### config.mk
export PLATFORM = ihp-sg13g2
export DESIGN_NAME = control_unit
export DESIGN_NICKNAME = d
export VERILOG_FILES = /design/src/rtl/k_and_s_pkg.sv /design/src/rtl/control_unit.sv
export SDC_FILE = /design/constraint.sdc
export NUM_CORES = 1
export LEC_CHECK = 0
export BUFFER_PORTS_ARGS = -buffer_cell sg13g2_buf_4
export CAP_MARGIN = 40
export CORE_AREA = 20 20 83 86
export CTS_BUF_LIST = sg13g2_buf_8
export DETAILED_ROUTE_END_ITERATION = 8
export DIE_AREA = 0 0 103 106
export MAX_ROUTING_LAYER = Metal4
export PLACE_DENSITY = 0.51
export SKIP_CTS_REPAIR_TIMING = 1
export SYNTH_ARGS = -nofsm -noshare
export SYNTH_HDL_FRONTEND = slang
export SYNTH_SLANG_ARGS = --single-unit
### constraint.sdc
create_clock -name clk -period 2.1 [get_ports clk]
set_input_delay 0.105 -clock clk [delete_from_list [all_inputs] [get_ports clk]]
set_output_delay 0.105 -clock clk [all_outputs]
set_load 0.01 [all_outputs]
### src/rtl/k_and_s_pkg.sv
// -----------------------------------------------------------------------------
// k_and_s_pkg
//   Shared types for the K&S CPU: the decoded opcode that data_path presents
//   to control_unit. Encoded in 5 bits so that codes outside the ISA exist
//   and are treated as NOP by the controller.
// -----------------------------------------------------------------------------
package k_and_s_pkg;

    typedef enum logic [4:0] {
        I_NOP    = 5'd0,
        I_LOAD   = 5'd1,
        I_STORE  = 5'd2,
        I_MOVE   = 5'd3,
        I_ADD    = 5'd4,
        I_SUB    = 5'd5,
        I_AND    = 5'd6,
        I_OR     = 5'd7,
        I_BRANCH = 5'd8,
        I_BZERO  = 5'd9,
        I_BNZERO = 5'd10,
        I_BNEG   = 5'd11,
        I_BNNEG  = 5'd12,
        I_BOV    = 5'd13,
        I_BNOV   = 5'd14,
        I_HALT   = 5'd15
    } decoded_instruction_type;

endpackage

### src/rtl/control_unit.sv
// -----------------------------------------------------------------------------
// control_unit
//   Moore FSM sequencing fetch / decode / execute for the K&S CPU. Drives the
//   data_path control inputs and the RAM write strobe; reads back the decoded
//   opcode and the registered ALU flags.
//
//   Ports
//     clk, rst_n            clock (posedge) and async active-low reset
//     decoded_instruction   current IR opcode
//     zero_op, neg_op       registered zero / negative flags
//     unsigned_overflow     registered unsigned-overflow flag (no branch uses it)
//     signed_overflow       registered signed-overflow flag
//     branch                PC load select: 1 = mem_addr, 0 = PC+1
//     pc_enable             PC update strobe
//     ir_enable             IR load strobe
//     addr_sel              ram_addr select: 1 = mem_addr, 0 = PC
//     c_sel                 bus_c select: 1 = ALU, 0 = data_in
//     operation             ALU op: 00 OR, 01 ADD, 10 SUB, 11 AND
//     write_reg_enable      register-file write strobe
//     flags_reg_enable      flag-register update strobe
//     ram_write_enable      RAM write strobe
//     halt                  high while halted
//
//   MEM_RD_LAT: RAM read latency in cycles, legal 0..3.
//
//   state  | meaning
//   -------+--------------------------------------------------------------
//   START  | first cycle after reset, everything idle
//   FETCH  | PC on ram_addr for MEM_RD_LAT+1 cycles, IR loads in the last
//   DECODE | IR stable, flags sampled, execute path chosen
//   LOAD   | mem_addr on ram_addr, register write in the last cycle
//   STORE  | operand onto data_out, RAM write in the second cycle
//   ALU    | one-cycle ALU op (or MOVE) into the register file
//   TAKE   | PC <= mem_addr
//   NEXT   | PC <= PC+1
//   HALT   | terminal, only reset leaves
// -----------------------------------------------------------------------------
module control_unit
    import k_and_s_pkg::*;
#(
    parameter int MEM_RD_LAT = 1
) (
    input  logic                    clk,
    input  logic                    rst_n,
    input  decoded_instruction_type decoded_instruction,
    input  logic                    zero_op,
    input  logic                    neg_op,
    input  logic                    unsigned_overflow,
    input  logic                    signed_overflow,
    output logic                    branch,
    output logic                    pc_enable,
    output logic                    ir_enable,
    output logic                    addr_sel,
    output logic                    c_sel,
    output logic [1:0]              operation,
    output logic                    write_reg_enable,
    output logic                    flags_reg_enable,
    output logic                    ram_write_enable,
    output logic                    halt
);

    typedef enum logic [3:0] {
        S_START,
        S_FETCH,
        S_DECODE,
        S_LOAD,
        S_STORE,
        S_ALU,
        S_TAKE,
        S_NEXT,
        S_HALT
    } state_t;

    localparam logic [1:0] RD_LAST = 2'(MEM_RD_LAT);

    state_t     state;
    state_t     next_state;
    logic [1:0] wait_cnt;
    logic [1:0] next_wait_cnt;
    logic       rd_last;
    logic       cond_true;

    // No K&S branch tests the unsigned-overflow flag.
    logic unused_flag;
    assign unused_flag = unsigned_overflow;

    assign rd_last = (wait_cnt == RD_LAST);

    // Counter restarts on every state change; HALT never needs it.
    assign next_wait_cnt = ((next_state != state) || (state == S_HALT)) ? 2'd0
                                                                        : wait_cnt + 2'd1;

    always_ff @(posedge clk or negedge rst_n) begin
        if (!rst_n) begin
            state    <= S_START;
            wait_cnt <= 2'd0;
        end else begin
            state    <= next_state;
            wait_cnt <= next_wait_cnt;
        end
    end

    always_comb begin
        cond_true = 1'b0;
        case (decoded_instruction)
            I_BRANCH: cond_true = 1'b1;
            I_BZERO:  cond_true = zero_op;
            I_BNZERO: cond_true = !zero_op;
            I_BNEG:   cond_true = neg_op;
            I_BNNEG:  cond_true = !neg_op;
            I_BOV:    cond_true = signed_overflow;
            I_BNOV:   cond_true = !signed_overflow;
            default:  cond_true = 1'b0;
        endcase
    end

    always_comb begin
        next_state       = state;
        branch           = 1'b0;
        pc_enable        = 1'b0;
        ir_enable        = 1'b0;
        addr_sel         = 1'b0;
        c_sel            = 1'b0;
        operation        = 2'b00;
        write_reg_enable = 1'b0;
        flags_reg_enable = 1'b0;
        ram_write_enable = 1'b0;
        halt             = 1'b0;

        case (state)
            S_START: begin
                next_state = S_FETCH;
            end

            S_FETCH: begin
                if (rd_last) begin
                    ir_enable  = 1'b1;
                    next_state = S_DECODE;
                end
            end

            S_DECODE: begin
                case (decoded_instruction)
                    I_LOAD:  next_state = S_LOAD;
                    I_STORE: next_state = S_STORE;
                    I_MOVE, I_ADD, I_SUB, I_AND, I_OR:
                             next_state = S_ALU;
                    I_HALT:  next_state = S_HALT;
                    I_BRANCH, I_BZERO, I_BNZERO, I_BNEG, I_BNNEG, I_BOV, I_BNOV:
                             next_state = cond_true ? S_TAKE : S_NEXT;
                    default: next_state = S_NEXT;
                endcase
            end

            S_LOAD: begin
                addr_sel = 1'b1;
                if (rd_last) begin
                    write_reg_enable = 1'b1;
                    next_state       = S_NEXT;
                end
            end

            S_STORE: begin
                addr_sel = 1'b1;
                if (wait_cnt == 2'd1) begin
                    ram_write_enable = 1'b1;
                    next_state       = S_NEXT;
                end
            end

            S_ALU: begin
                c_sel            = 1'b1;
                write_reg_enable = 1'b1;
                next_state       = S_NEXT;
                case (decoded_instruction)
                    I_ADD: begin
                        operation        = 2'b01;
                        flags_reg_enable = 1'b1;
                    end
                    I_SUB: begin
                        operation        = 2'b10;
                        flags_reg_enable = 1'b1;
                    end
                    I_AND: begin
                        operation        = 2'b11;
                        flags_reg_enable = 1'b1;
                    end
                    I_OR: begin
                        operation        = 2'b00;
                        flags_reg_enable = 1'b1;
                    end
                    // MOVE: a|a passes rA through unchanged, flags untouched.
                    default: operation = 2'b00;
                endcase
            end

            S_TAKE: begin
                addr_sel   = 1'b1;
                branch     = 1'b1;
                pc_enable  = 1'b1;
                next_state = S_FETCH;
            end

            S_NEXT: begin
                pc_enable  = 1'b1;
                next_state = S_FETCH;
            end

            S_HALT: begin
                halt = 1'b1;
            end

            default: begin
                next_state = S_START;
            end
        endcase
    end

endmodule

### ihp-sg13g2_excerpts/config.mk
# From ihp-sg13g2/config.mk (excerpt)
# A value set with ?= is a default, which the design's own settings replace.
export DONT_USE_CELLS += \
sg13g2_lgcp_1 \
sg13g2_sighold \
sg13g2_slgcp_1 \
sg13g2_dfrbp_2
export IO_PLACER_V ?= Metal2
export IO_PLACER_H ?= Metal3
export CORE_MARGIN ?= 17.5
export PLACE_DENSITY ?= 0.65
export MIN_ROUTING_LAYER    ?= Metal2
export MAX_ROUTING_LAYER    ?= Metal5
### ihp-sg13g2_excerpts/tech.lef
# From ihp-sg13g2/lef/sg13g2_tech.lef (excerpt)
LAYER Metal1
  TYPE ROUTING ;
  DIRECTION HORIZONTAL ;
  PITCH 0.42 ;
  WIDTH 0.16 ;
END Metal1
LAYER Metal2
  TYPE ROUTING ;
  DIRECTION VERTICAL ;
  PITCH 0.48 ;
  WIDTH 0.20 ;
END Metal2
LAYER Metal3
  TYPE ROUTING ;
  DIRECTION HORIZONTAL ;
  PITCH 0.42 ;
  WIDTH 0.20 ;
END Metal3
LAYER Metal4
  TYPE ROUTING ;
  DIRECTION VERTICAL ;
  PITCH 0.48 ;
  WIDTH 0.20 ;
END Metal4
LAYER Metal5
  TYPE ROUTING ;
  DIRECTION HORIZONTAL ;
  PITCH 0.42 ;
  WIDTH 0.20 ;
END Metal5
# From ihp-sg13g2/lef/sg13g2_stdcell.lef (excerpt)
SITE CoreSite
  CLASS CORE ;
  SIZE 0.48 BY 3.78 ;
END CoreSite
### ihp-sg13g2_excerpts/setRC.tcl
# From ihp-sg13g2/setRC.tcl (excerpt)
# kohm/um and pF/um, for estimates until the routed wires are extracted.
set_layer_rc -layer Metal2 -resistance 2.53519E-03 -capacitance 1.69121E-04
set_layer_rc -layer Metal3 -resistance 1.54329E-03 -capacitance 1.82832E-04
set_layer_rc -layer Metal4 -resistance 6.31424E-04 -capacitance 1.66454E-04
set_layer_rc -layer Metal5 -resistance 6.84051E-04 -capacitance 8.57431E-05
set_wire_rc -signal -resistance 2.07259E-03 -capacitance 1.73072E-04
set_wire_rc -clock -resistance 2.48603E-03 -capacitance 1.44812E-04
### ihp-sg13g2_excerpts/cells.lib
/* Excerpt of the cell library that the flow read, with its values unchanged. Cells: for some kinds
   of gate, the type with the most instances after synthesis (run 1). Some cells of the worst setup
   path after layout (run 1) are included. Some of that path's arcs have their delay table, with
   only the index points near the path's slews and loads. Other cells, attributes and tables are
   omitted. */
/* ihp-sg13g2/lib/sg13g2_stdcell_typ_1p20V_25C.lib */
library (sg13g2_stdcell_typ_1p20V_25C) {
  delay_model : table_lookup;
  capacitive_load_unit (1,pf);
  leakage_power_unit : "1pW";
  time_unit : "1ns";
  voltage_unit : "1V";
  nom_temperature : 25;
  nom_voltage : 1.2;
  operating_conditions (sg13g2_stdcell_typ_1p20V_25C) {
    process : 1;
    temperature : 25;
    voltage : 1.2;
  }
  lu_table_template (TIMING_DELAY_7x7ds1) {
    variable_1 : input_net_transition;
    variable_2 : total_output_net_capacitance;
  }
  cell (sg13g2_a21oi_1) {
    area : 9.072;
    cell_leakage_power : 114.477;
    pin (Y) {
      direction : "output";
      function : "!((A1*A2)+B1)";
      timing () {
        related_pin : "A2";
        timing_sense : negative_unate;
        timing_type : combinational;
        cell_fall (TIMING_DELAY_7x7ds1) {
          index_1 ("0.0966, 0.174");
          index_2 ("0.001, 0.0234");
          values ( \
            "0.0725252, 0.175583", \
            "0.0914559, 0.207923" \
          );
        }
      }
    }
    pin (A1) {
      direction : "input";
      capacitance : 0.00301392;
    }
    pin (A2) {
      direction : "input";
      capacitance : 0.00304949;
    }
    pin (B1) {
      direction : "input";
      capacitance : 0.00287829;
    }
  }
  cell (sg13g2_and2_1) {
    area : 9.072;
    cell_leakage_power : 137.61;
    pin (X) {
      direction : "output";
      function : "(A*B)";
    }
    pin (A) {
      direction : "input";
      capacitance : 0.00254256;
    }
    pin (B) {
      direction : "input";
      capacitance : 0.00253612;
    }
  }
  cell (sg13g2_buf_1) {
    area : 7.2576;
    pin (X) {
      direction : "output";
      function : "A";
      timing () {
        related_pin : "A";
        timing_sense : positive_unate;
        timing_type : combinational;
        cell_rise (TIMING_DELAY_7x7ds1) {
          index_1 ("0.0966, 0.174, 0.3294");
          index_2 ("0.001, 0.0234, 0.039, 0.0648");
          values ( \
            "0.0829743, 0.149228, 0.192875, 0.26469", \
            "0.103788, 0.170779, 0.214343, 0.286279", \
            "0.132908, 0.202704, 0.246186, 0.317797" \
          );
        }
      }
    }
    pin (A) {
      direction : "input";
      capacitance : 0.00226339;
    }
  }
  cell (sg13g2_buf_4) {
    area : 14.5152;
    pin (X) {
      direction : "output";
      function : "A";
      timing () {
        related_pin : "A";
        timing_sense : positive_unate;
        timing_type : combinational;
        cell_rise (TIMING_DELAY_7x7ds1) {
          index_1 ("0.0966, 0.174");
          index_2 ("0.001, 0.0936");
          values ( \
            "0.112562, 0.189354", \
            "0.142069, 0.221334" \
          );
        }
      }
    }
    pin (A) {
      direction : "input";
      capacitance : 0.00370215;
    }
  }
  cell (sg13g2_dfrbpq_1) {
    area : 48.9888;
    pin (Q) {
      direction : "output";
      function : "IQ";
      timing () {
        related_pin : "CLK";
        timing_sense : non_unate;
        timing_type : rising_edge;
        cell_rise (TIMING_DELAY_7x7ds1) {
          index_1 ("0.0186, 0.0966");
          index_2 ("0.001, 0.0234, 0.039");
          values ( \
            "0.156312, 0.221556, 0.264872", \
            "0.193883, 0.259702, 0.303134" \
          );
        }
      }
    }
    pin (CLK) {
      direction : "input";
      capacitance : 0.00276968;
    }
    pin (D) {
      direction : "input";
      capacitance : 0.00141962;
    }
    pin (RESET_B) {
      direction : "input";
      capacitance : 0.00508666;
    }
    ff (IQ,IQN) {
      clear : "RESET_B'";
      clocked_on : "CLK";
      next_state : "D";
    }
  }
  cell (sg13g2_nor2_1) {
    area : 7.2576;
    cell_leakage_power : 82.9235;
    pin (Y) {
      direction : "output";
      function : "!(A+B)";
    }
    pin (A) {
      direction : "input";
      capacitance : 0.00304068;
    }
    pin (B) {
      direction : "input";
      capacitance : 0.00291906;
    }
  }
  cell (sg13g2_nor2b_1) {
    area : 9.072;
    pin (Y) {
      direction : "output";
      function : "!(A+!B_N)";
      timing () {
        related_pin : "B_N";
        timing_sense : positive_unate;
        timing_type : combinational;
        cell_rise (TIMING_DELAY_7x7ds1) {
          index_1 ("0.0966, 0.174, 0.3294");
          index_2 ("0.001, 0.0234");
          values ( \
            "0.105429, 0.236985", \
            "0.126989, 0.258726", \
            "0.15766, 0.290193" \
          );
        }
      }
    }
    pin (A) {
      direction : "input";
      capacitance : 0.00292348;
    }
    pin (B_N) {
      direction : "input";
      capacitance : 0.00226593;
    }
  }
  cell (sg13g2_nor3_1) {
    area : 9.072;
    pin (Y) {
      direction : "output";
      function : "!(A+B+C)";
      timing () {
        related_pin : "C";
        timing_sense : negative_unate;
        timing_type : combinational;
        cell_rise (TIMING_DELAY_7x7ds1) {
          index_1 ("0.0186, 0.0966");
          index_2 ("0.001, 0.0234, 0.039");
          values ( \
            "0.05497, 0.255903, 0.392517", \
            "0.079928, 0.28532, 0.42247" \
          );
        }
      }
    }
    pin (A) {
      direction : "input";
      capacitance : 0.00301098;
    }
    pin (B) {
      direction : "input";
      capacitance : 0.00302226;
    }
    pin (C) {
      direction : "input";
      capacitance : 0.00289876;
    }
  }
  cell (sg13g2_o21ai_1) {
    area : 9.072;
    cell_leakage_power : 126.64;
    pin (Y) {
      direction : "output";
      function : "!((A1+A2)*B1)";
    }
    pin (A1) {
      direction : "input";
      capacitance : 0.00337155;
    }
    pin (A2) {
      direction : "input";
      capacitance : 0.0033406;
    }
    pin (B1) {
      direction : "input";
      capacitance : 0.00320963;
    }
  }
}
* Yosys cells after proc, flatten, opt, wreduce, memory -nomap -nowiden
Index checks and enable logic that the tools add are counted.
Cells by class: reduce and logical (&&, ||, !) cells 12, mux-type cells 20, equality and inequality tests 25, add/subtract/negate cells 1
Operators with widths (number):
- $eq 5x4->1 const B | 8
- $pmux 4 s6 | 1
- $eq 5x3->1 const B | 4
- $pmux 4 s5 | 1
- $eq 4x3->1 const B | 4
- $mux 1 | 11
- $eq 5x2->1 const B | 2
- $eq 4x2->1 const B | 2
- $mux 4 | 2
- $pmux 1 s7 | 1
- $reduce_or 7->1 | 1
- $pmux 2 s3 | 1
- $reduce_or 3->1 | 2
- $eq 5x1->1 const B | 1
- $reduce_or 5->1 | 1
- $eq 4x1->1 const B | 1
- $eq 4x4->1 const B | 1
- $logic_not 4->1 | 1
- $mux 2 | 2
- $ne 4x4->1 | 1
- $reduce_or 2->1 | 2
- $reduce_or 4->1 | 1
- $logic_not 1->1 | 3
- $add 2x1->2 const B | 1
- other kinds (3) | 3
Word-level totals: logic and storage cells 60, output and inout port bits 11, register bits 6, bits of input ports 11

* Longest topological paths before layout
Gate-level depths: netlist (run 1).
depth after elaboration 8, gate-level depth with buffers 6, gate-level depth less buffers 5

* Worst setup path after synthesis (run 1)
Ideal clock, no wire load.
kind reg-to-output, from register state[0], to output port operation[0], data arrival time 0.812 ns, setup slack 1.183 ns, cell stages (with the launch flop) 5, path through dfrbpq_1 nor2b_1 nor2b_1 and2_1 nor2b_1
Between the ends: longest elaborated chain between the ends 2
RTL lines:
- start, declared | RTL line control_unit.sv:76 | state_t state;
- start signal, assigned | RTL line control_unit.sv:98 | state <= next_state;
- $eq 4x3->1 | RTL line control_unit.sv:130 | case (state)
- $mux 2 | RTL line control_unit.sv:130
- end, declared | RTL line control_unit.sv:55 | output logic [1:0] operation,
Every way passes these cells.

* Worst setup path after layout (run 1)
from register state[1], to output port write_reg_enable
Between the ends: longest elaborated chain between the ends 2
RTL lines:
- $eq 4x3->1 / $eq 4x2->1 (equally long branches) | RTL line control_unit.sv:130
- $pmux 1 s2 (*) | RTL line control_unit.sv:130
- end, declared | RTL line control_unit.sv:56 | output logic write_reg_enable,
Mark *: on every way between the ends. The rest lies on a longest branch, timed or not.

* Cells and area after synthesis (run 1), for the excerpt's cell types
Cells by type:
- nor2_1 | number 10, total area 72.6 um^2
- a21oi_1 | number 9, total area 81.6 um^2
- and2_1 | number 7, total area 63.5 um^2
- o21ai_1 | number 7, total area 63.5 um^2
- dfrbpq_1 | number 6, total area 293.9 um^2
- nor2b_1 | number 6, total area 54.4 um^2
- nor3_1 | number 5, total area 45.4 um^2
- buf_1 | number 4, total area 29.0 um^2
- other types (15) | number 43, total area 518.9 um^2
- all cells | number 97, total area 1222.9 um^2

* Cell delays on the worst setup path of the routed design (run 1)
With extracted wires. A load is pins plus wire; the timer also models wire resistance, so a delay can differ from the table's value at that load.
Launch: kind reg-to-output, launch clock arrival 0.1172 ns
Arcs:
- dfrbpq_1 | timing arc CLK->Q, transitions rise->rise, wire delay to the input 0.0000 ns, input transition 0.0195 ns, output load 0.0286 pF, arc delay 0.2363 ns, output arrival 0.3535 ns
- buf_1 | timing arc A->X, transitions rise->rise, wire delay to the input 0.0004 ns, input transition 0.1219 ns, output load 0.0302 pF, arc delay 0.1751 ns, output arrival 0.5291 ns
- nor2b_1 | timing arc B_N->Y, transitions rise->rise, wire delay to the input 0.0003 ns, input transition 0.1292 ns, output load 0.0179 pF, arc delay 0.2135 ns, output arrival 0.7428 ns
- a21oi_1 | timing arc A2->Y, transitions rise->fall, wire delay to the input 0.0001 ns, input transition 0.1674 ns, output load 0.0044 pF, arc delay 0.1074 ns, output arrival 0.8504 ns
- nor3_1 | timing arc C->Y, transitions fall->rise, wire delay to the input 0.0000 ns, input transition 0.0629 ns, output load 0.0052 pF, arc delay 0.1076 ns, output arrival 0.9581 ns
- buf_4 | timing arc A->X, transitions rise->rise, wire delay to the input 0.0000 ns, input transition 0.1069 ns, output load 0.0146 pF, arc delay 0.1278 ns, output arrival 1.0859 ns
At the end point: data arrival time 1.0861 ns, data required time 1.9950 ns, setup slack 0.9089 ns

==> results of run 1 <==
==> cells by family after synthesis <==
group / synth area share
compound gates: 0.185
xor+xnor: 0.0237
simple gates: 0.404
flops: 0.240
mux: 0.0312
buf+inv: 0.116
==> area by class of cell <==
class	instances	area [um^2]	area share
multi-input combinational	81	787	0.515
timing repair buffer	29	356	0.233
sequential	6	294	0.192
clock buffer	3	70.8	0.0463
inverter	4	21.8	0.0142
==> sequential cells by signal, indices dropped and copies added (netlist names) <==
signal / count
state: 4
wait_cnt: 2
==> metrics by stage <==
stage / setup slack (ns) / total power, W / hold slack (ns) / instances / instance area (um^2)
after CTS: 0.896 / 0.000746 / 0.188 / 123 / 1530
final: 0.909 / 0.000741 / 0.189 / 123 / 1530
after global placement: 0.915 / 0.000608 / 0.308 / 120 / 1460
after global routing: 0.792 / 0.000797 / 0.189 / 123 / 1530
after detailed placement: 0.924 / 0.000606 / 0.311 / 120 / 1460
after floorplan: 1.18 / 0.000481 / 0.202 / 97 / 1220
==> worst max path at each step <==
stage / startpoint / end
3_5_place_dp: state[0] / wait_cnt[1]
3_3_place_gp: state[1] / state[3]
4_1_cts: state[1] / write_reg_enable
2_1_floorplan: state[0] / operation[0]
5_1_grt: state[0] / wait_cnt[0]
6_report: state[1] / write_reg_enable
==> cell usage in the layout (no fill, tap or decap), types with 2 or more instances in the layout <==
| cell | n |
|---|---|
| buf_4 | 20 |
| nor2_1 | 10 |
| a21oi_1 | 9 |
| buf_1 | 9 |
| and2_1 | 7 |
| o21ai_1 | 7 |
| nand2b_1 | 6 |
| nor2b_1 | 6 |
| dfrbpq_1 | 6 |
| nand2_1 | 5 |
| nor3_1 | 5 |
| inv_1 | 4 |
| a221oi_1 | 4 |
| nor4_1 | 4 |
| or2_1 | 4 |
| nand3_1 | 4 |
| nand3b_1 | 3 |
| buf_8 | 3 |
| xor2_1 | 2 |
==> layer usage <==
metal	vias to the layer above	global-route usage	part of all wire
Metal5	-	-	0
Metal4	0	0	0.0050
Metal3	6	0.0563	0.45
Metal2	302	0.0910	0.55
Metal1	394	-	-
==> where the power goes <==
group,switching [W],internal [W]
Sequential,0.0000257,0.000211
Clock,0.0000304,0.000104
Combinational,0.000197,0.000172
Total,0.000254,0.000487
==> reports/qor.csv, run 1 <==
metric;value;unit
r2r_cells;7;
synthDistinctLibCells;23;
final.min_clock_period;1.19;ns
maxCapViolCount;0;
worstSetupEndpointType;primary output;
worst_pin_slew;0.211;ns
vdd_drop_max;3.53;mV
num_io_pins;22;
ys_warn_count;1;
skew;0.000152;ns
cts_tree;done;
setup_viol;0;
syn2layout_area_growth;25.1;%
nNetsFinal;136;
cp.required;2.00;ns
ys.flop_type;dfrbpq_1;
syn_area;1220;um^2
status;complete, no violations;
antenna_found_initial;0;
grt_pass1_wl;4.43;mm
path_clk_slew;0.02;ns
tns;0;ns
synthTopCellsByArea;dfrbpq_1, buf_16, a21oi_1, nor2_1, and2_1;
synth_top_area_frac;0.240;
nWellTaps;0;
htree_levels;1;
track_usage;0.0499;
wl_metal4;13;um
via_per_inst;5.71;
remaining_drc_errors;0;
grt_pass1_vias;740;
max_freq;840;MHz
leakage;148;nW
cts_buffer_depth;2;
finalWirelength;2.60;mm
utilization;0.405;
max_stage_delay;0.24;ns
yosysMostFrequentCell;nor2_1;
rsz0062_at_grt;false;
drt_iter0_drc;38;
crit_type;flop to primary output;
clockRootBuffer;buf_8;
netlist_instances;97;
syn_nets;108;
wl_metal2;1.43;mm
port_buffers;20;
wire_per_inst;21.2;um
via_count;702;
path_cells;buf_1, nor2b_1, a21oi_1, nor3_1, buf_4;
numCtsBuffers;3;
core_area;3770;um^2
metal3_length;1.16;mm
slowest_stage;dfrbpq_1;
ff2ff_setup_slack;0.92;ns
die_x;103;um
drv_fanout;0;
critPathTopFamily;simple AND/OR/NAND/NOR gates;
firstDrtPassIters;4;
antenna_left;0;
slew_headroom;0.916;
min_path_type;input port to asynchronous set/reset pin;
seq_area_frac_synth;0.240;
slew_viol_final;0;
die_h;106;um
clock_sinks;6;
crit_buf_inv;2;
synth_largest_area_cell;dfrbpq_1;
rows;16;
crit_fanout;8;
grt-ovfl-total;0;
gp_congestion;0.639;
powerDensity;484;nW/um^2
hold_viol;0;
avgSynthCellArea;12.6;um^2
fin_crit_sh;0.567;
start_kind;flop;
arrival;1.09;ns
synth_seq_cells;6;
initial_core_util;0.324;
diodes;0;
cp_num_cells;5;
synth_commonest_cells;nor2_1, a21oi_1, and2_1, o21ai_1;
worstReg2RegEnd;wait_cnt[1];
dieArea;10900;um^2
drive_gt1_frac;0.203;
fill_cells;252;
clock_latency;0.12;ns
rr_startpoint;state[0];
grt_max_degree;9;
hpwl;2.22;mm
(Power assumes the default switching activity.)
==> run 2, diff against run 1 <==
clock period = 1.1 ns   (was 2.1 ns; I/O delays follow)
==> run 2 against run 1 <==
Net effect: via count up 4.7%; core utilization up 1.1 points; register-to-register slack worse by 0.80 ns; combinational power up 100%; sequential cell count unchanged; clock power up 92%; critical path type unchanged; critical path depth unchanged; clock-buffer cell count unchanged; non-clock buffer count up 4; highest routed layer unchanged.
==> reports/qor.csv, run 2 (same netlist as run 1, synthesis figures left out) <==
metric;value;unit;change
wl_metal4;11;um;was 13 um
fin_crit_sh;0.910;;
grt_pass1_vias;765;;was 740
p_comb_frac;0.510;;was 0.498
leakage;145;nW;was 148 nW
syn2layout_area_growth;28.3;%;was 25.1%
drive_gt1_frac;0.220;;was 0.203
multiInputGateArea;798;um^2;was 787 um^2
pre_cts_ws;0.130;ns;was 0.924 ns
drv_fanout;0;;unchanged
final.min_clock_period;1.00;ns;
maxCapViolCount;0;;unchanged
postLayoutCellArea;1570;um^2;was 1530 um^2
worst_pin_slew;0.203;ns;was 0.211 ns
crit_fanout;7;;was 8
clock_sinks;6;;unchanged
reg_top3;state (4), wait_cnt (2);;unchanged
numCtsBuffers;3;;unchanged
post_dp_cell_area;1490;um^2;was 1460 um^2
via_count;735;;was 702
largest_reg_flops;4;;unchanged
cp.required;1.04;ns;was 2.00 ns
hpwl;2.21;mm;was 2.22 mm
max_freq;999;MHz;
seqPwrFrac;0.312;;was 0.319
skew;0.000140;ns;was 0.000152 ns
dieArea;10900;um^2;unchanged
whs;0.137;ns;was 0.189 ns
gp_congestion;0.652;;was 0.639
status;complete, no violations;;unchanged
grt-ovfl-total;0;;unchanged
tns;0;ns;unchanged
die_h;106;um;unchanged
powerDensity;926;nW/um^2;was 484 nW/um^2
ff2ff_setup_slack;0.12;ns;was 0.92 ns
cts_buffer_depth;2;;unchanged
start_kind;flop;;unchanged
remaining_drc_errors;0;;unchanged
num_io_pins;22;;unchanged
slew_headroom;0.919;;was 0.916
grt_max_degree;9;;unchanged
htree_levels;1;;unchanged
regArea;294;um^2;unchanged
nWellTaps;0;;unchanged
antenna_found_initial;0;;unchanged
die_x;103;um;unchanged
clockRootBuffer;buf_8;;unchanged
firstDrtPassIters;4;;unchanged
path_clk_slew;0.02;ns;about the same
nNetsFinal;140;;was 136
finalWirelength;2.63;mm;was 2.60 mm
rows;16;;unchanged
drt_iter0_drc;68;;was 38
clockPowerShare;0.178;;was 0.182
setup_viol;0;;unchanged
timing.final.ws_setup;0.0988;ns;was 0.909 ns
worstSetupEndpointType;primary output;;unchanged
rr_startpoint;wait_cnt[0];;was state[0]
arrival;0.95;ns;was 1.09 ns
switching_power;0.000490;W;was 0.000254 W
power;0.00145;W;was 0.000741 W
vdd_drop_max;3.28;mV;was 3.53 mV
top_register;state;;unchanged
wl_metal2;1.36;mm;was 1.43 mm
cts_tree;done;;unchanged
initial_core_util;0.324;;unchanged
crit_type;flop to primary output;;unchanged
slew_viol_final;0;;unchanged
grt_pass1_wl;4.47;mm;was 4.43 mm
final_common_cell;buf_4;;unchanged
port_buffers;20;;unchanged
core_area;3770;um^2;unchanged
track_usage;0.0498;;was 0.0499
via_per_inst;5.79;;was 5.71
hold_viol;0;;unchanged
min_path_type;input port to asynchronous set/reset pin;;unchanged
diodes;0;;unchanged
antenna_left;0;;unchanged
clock_latency;0.12;ns;about the same
p_int;0.000963;W;was 0.000487 W
worstReg2RegEnd;wait_cnt[1];;unchanged
wire_per_inst;20.7;um;was 21.2 um
final_cell_mix;buf_4, buf_1, nor2_1;;was buf_4, nor2_1, a21oi_1, buf_1
fill_cells;254;;was 252
metal3_length;1.26;mm;was 1.16 mm
switching_share;0.337;;was 0.342
rsz0062_at_grt;false;;unchanged
r2r_cells;5;;was 7
==> run 2: critical path, stage by stage (launching register included) <==
cell	delay, ns
dfrbpq_1	0.20
nor2b_2	0.20
buf_1	0.13
a21oi_1	0.07
nor3_1	0.10
buf_4	0.12
==> run 2: metrics by stage <==
| step | instances | utilization |
|---|---|---|
| CTS | 127 | 0.413 |
| finish | 127 | 0.416 |
| detailed placement | 124 | 0.394 |
| global route | 127 | 0.416 |
| floorplan | 97 | - |
| global placement | 124 | 0.394 |
==> run 2: worst max-delay path by stage <==
| stage | endpoint | slack [ns] | cells past startpoint | startpoint |
|---|---|---|---|---|
| 2_1_floorplan | wait_cnt[0] | 0.20 | 5 | state[0] |
| 3_3_place_gp | wait_cnt[0] | 0.12 | 5 | wait_cnt[0] |
| 3_5_place_dp | wait_cnt[1] | 0.13 | 5 | wait_cnt[0] |
| 4_1_cts | operation[0] | 0.009 | 5 | state[1] |
| 5_1_grt | write_reg_enable | 0.02 | 5 | wait_cnt[0] |
| 6_report | write_reg_enable | 0.1 | 5 | wait_cnt[0] |
==> run 2: cell type report <==
cell class,count,area share
Timing Repair Buffer,33,0.245
Multi-Input combinational cell,81,0.509
Clock buffer,3,0.0451
Sequential cell,6,0.187
Inverter,4,0.0139
==> run 2: power groups by stage <==
stage                     clock, W  combinational [W]  sequential, W
after floorplan                  0           0.000482       0.000436
after global placement           0           0.000730       0.000453
after detailed placement         0           0.000728       0.000451
after CTS                 0.000264           0.000732       0.000450
after global routing      0.000275           0.000828       0.000462
final                     0.000259           0.000741       0.000453
==> run 2: routing by layer <==
layer,global-route usage,vias up,share of wire
Metal5,-,-,0
Metal4,0,0,0.0042
Metal3,0.0576,4,0.48
Metal2,0.0887,329,0.52
Metal1,-,402,-
==> run 3, diff against run 2 <==
CELL_PAD_IN_SITES_DETAIL_PLACEMENT = 1   (was default)
CELL_PAD_IN_SITES_GLOBAL_PLACEMENT = 1   (was default)
PLACE_DENSITY = 0.66   (was 0.51)
clock period = 1.15 ns   (was 1.1 ns; I/O delays follow)
==> run 3 against run 2 <==
Net effect: register-to-register slack hardly changed; sequential power hardly changed; clock power is 3% lower; clock skew is 0.0010 ns higher; core utilization is 0.38 points lower; total power is 2.9% lower; critical endpoint is now operation[0].
==> reports/qor.csv, run 3 (same netlist as run 1, synthesis figures left out) <==
metric;value;unit;change
slowest_stage;dfrbpq_1;;unchanged
firstDrtPassIters;2;;was 4
cp.required;1.09;ns;was 1.04 ns
switching_power;0.000498;W;was 0.000490 W
clockPowerShare;0.178;;about the same
htree_levels;1;;unchanged
gp_congestion;0.637;;was 0.652
crit_type;flop to primary output;;unchanged
grt_max_degree;9;;unchanged
largest_reg_flops;4;;unchanged
clockRootBuffer;buf_8;;unchanged
regArea;294;um^2;unchanged
fin_crit_sh;0.920;;
via_count;726;;was 735
nWellTaps;0;;unchanged
slew_viol_final;0;;unchanged
worstSetupEndpointType;primary output;;unchanged
drt_iter0_drc;33;;was 68
worst_pin_slew;0.259;ns;was 0.203 ns
grt_pass1_vias;803;;was 765
final_common_cell;buf_4;;unchanged
post_dp_cell_area;1480;um^2;was 1490 um^2
clock_sinks;6;;unchanged
cts_tree;done;;unchanged
via_per_inst;5.81;;was 5.79
max_stage_delay;0.24;ns;was 0.20 ns
finalWirelength;3.04;mm;was 2.63 mm
maxCapViolCount;0;;unchanged
drv_fanout;0;;unchanged
port_buffers;20;;unchanged
hold_viol;0;;unchanged
status;complete, no violations;;unchanged
whs;0.142;ns;was 0.137 ns
start_kind;flop;;unchanged
arrival;1.00;ns;was 0.95 ns
track_usage;0.0587;;was 0.0498
cts_buffer_depth;2;;unchanged
rsz0062_at_grt;false;;unchanged
diodes;0;;unchanged
dieArea;10900;um^2;unchanged
die_x;103;um;unchanged
seqPwrFrac;0.322;;was 0.312
remaining_drc_errors;0;;unchanged
final.min_clock_period;1.06;ns;
skew;0.00116;ns;was 0.000140 ns
initial_core_util;0.324;;unchanged
clock_latency;0.12;ns;about the same
antenna_left;0;;unchanged
path_cells;nor2b_2, nor2b_2, and2_1, nor2b_1, buf_4;;was nor2b_2, buf_1, a21oi_1, nor3_1, buf_4
timing.final.ws_setup;0.0919;ns;was 0.0988 ns
reg_top3;state (4), wait_cnt (2);;unchanged
nNetsFinal;138;;was 140
path_clk_slew;0.02;ns;about the same
grt_pass1_wl;5.05;mm;was 4.47 mm
wire_per_inst;24.3;um;was 20.7 um
numCtsBuffers;3;;unchanged
fill_cells;300;;was 254
crit_fanout;6;;was 7
leakage;134;nW;was 145 nW
postLayoutCellArea;1550;um^2;was 1570 um^2
setup_viol;0;;unchanged
pre_cts_ws;0.131;ns;was 0.130 ns
hpwl;2.48;mm;was 2.21 mm
crit_top_cell;nor2b_2;;
switching_share;0.353;;was 0.337
die_h;106;um;unchanged
final_cell_mix;buf_4, nor2_1, a21oi_1, buf_1;;was buf_4, buf_1, nor2_1
top_register;state;;unchanged
core_area;3770;um^2;unchanged
antenna_found_initial;0;;unchanged
rows;16;;unchanged
tns;0;ns;unchanged
p_int;0.000913;W;was 0.000963 W
grt-ovfl-total;0;;unchanged
multiInputGateArea;795;um^2;was 798 um^2
powerDensity;908;nW/um^2;was 926 nW/um^2
utilization;0.412;;was 0.416
min_path_type;input port to asynchronous set/reset pin;;unchanged
vdd_drop_max;5.16;mV;was 3.28 mV
max_freq;945;MHz;
slew_headroom;0.897;;was 0.919
num_io_pins;22;;unchanged
drive_gt1_frac;0.232;;was 0.220
syn2layout_area_growth;27.2;%;was 28.3%
p_comb_frac;0.500;;was 0.510
[run 3: changes by cell type in the layout (fill, tap and decap cells not counted), sizes merged]
cell | before | now
buf | 36 | 34
[run 3: routing by layer]
layer	routed length, um	share of wire	vias to the layer above	track usage
Metal5	0	0	-	-
Metal4	10	0.0033	0	0.000920
Metal3	1360	0.45	2	0.0606
Metal2	1670	0.55	324	0.114
Metal1	-	-	400	-
[run 3: worst paths after layout]
check	from	to	slack (ns)	cells after the start
setup / recovery	state[0]	operation[0]	0.09	5
hold / removal	rst_n	state[2]	0.14	1
setup reg to reg	state[1]	wait_cnt[1]	0.12	6
hold reg to reg	wait_cnt[0]	wait_cnt[0]	0.43	3
max in group asynchronous	rst_n	wait_cnt[0]	0.99	1
min in group clk	decoded_instruction[4]	state[0]	0.23	3
[run 3: worst max-delay path: cells and delay by family (launching register included)]
family / cells / cell delay [ns]
simple gates: 4 / 0.54
flops: 1 / 0.24
buf+inv: 1 / 0.10
[run 3: power groups by stage]
stage          Combinational (W)  Clock, W  Sequential (W)
6_report                0.000706  0.000251        0.000455
5_1_grt                 0.000783  0.000265        0.000464
4_1_cts                 0.000697  0.000257        0.000453
3_5_place_dp            0.000692         0        0.000455
3_3_place_gp            0.000677         0        0.000451
2_1_floorplan           0.000461         0        0.000417
[run 3: area by class of cell]
cell class / instances / area share
Clock buffer: 3 / 0.0455
Inverter: 4 / 0.0140
Multi-Input combinational cell: 81 / 0.511
Sequential cell: 6 / 0.189
Timing Repair Buffer: 31 / 0.240
[run 3: through the flow]
| step | std cells | total power (W) |
|---|---|---|
| global placement | 122 | 0.00113 |
| finish | 125 | 0.00141 |
| detailed placement | 122 | 0.00115 |
| floorplan | 97 | 0.000878 |
| CTS | 125 | 0.00141 |
| global route | 125 | 0.00151 |
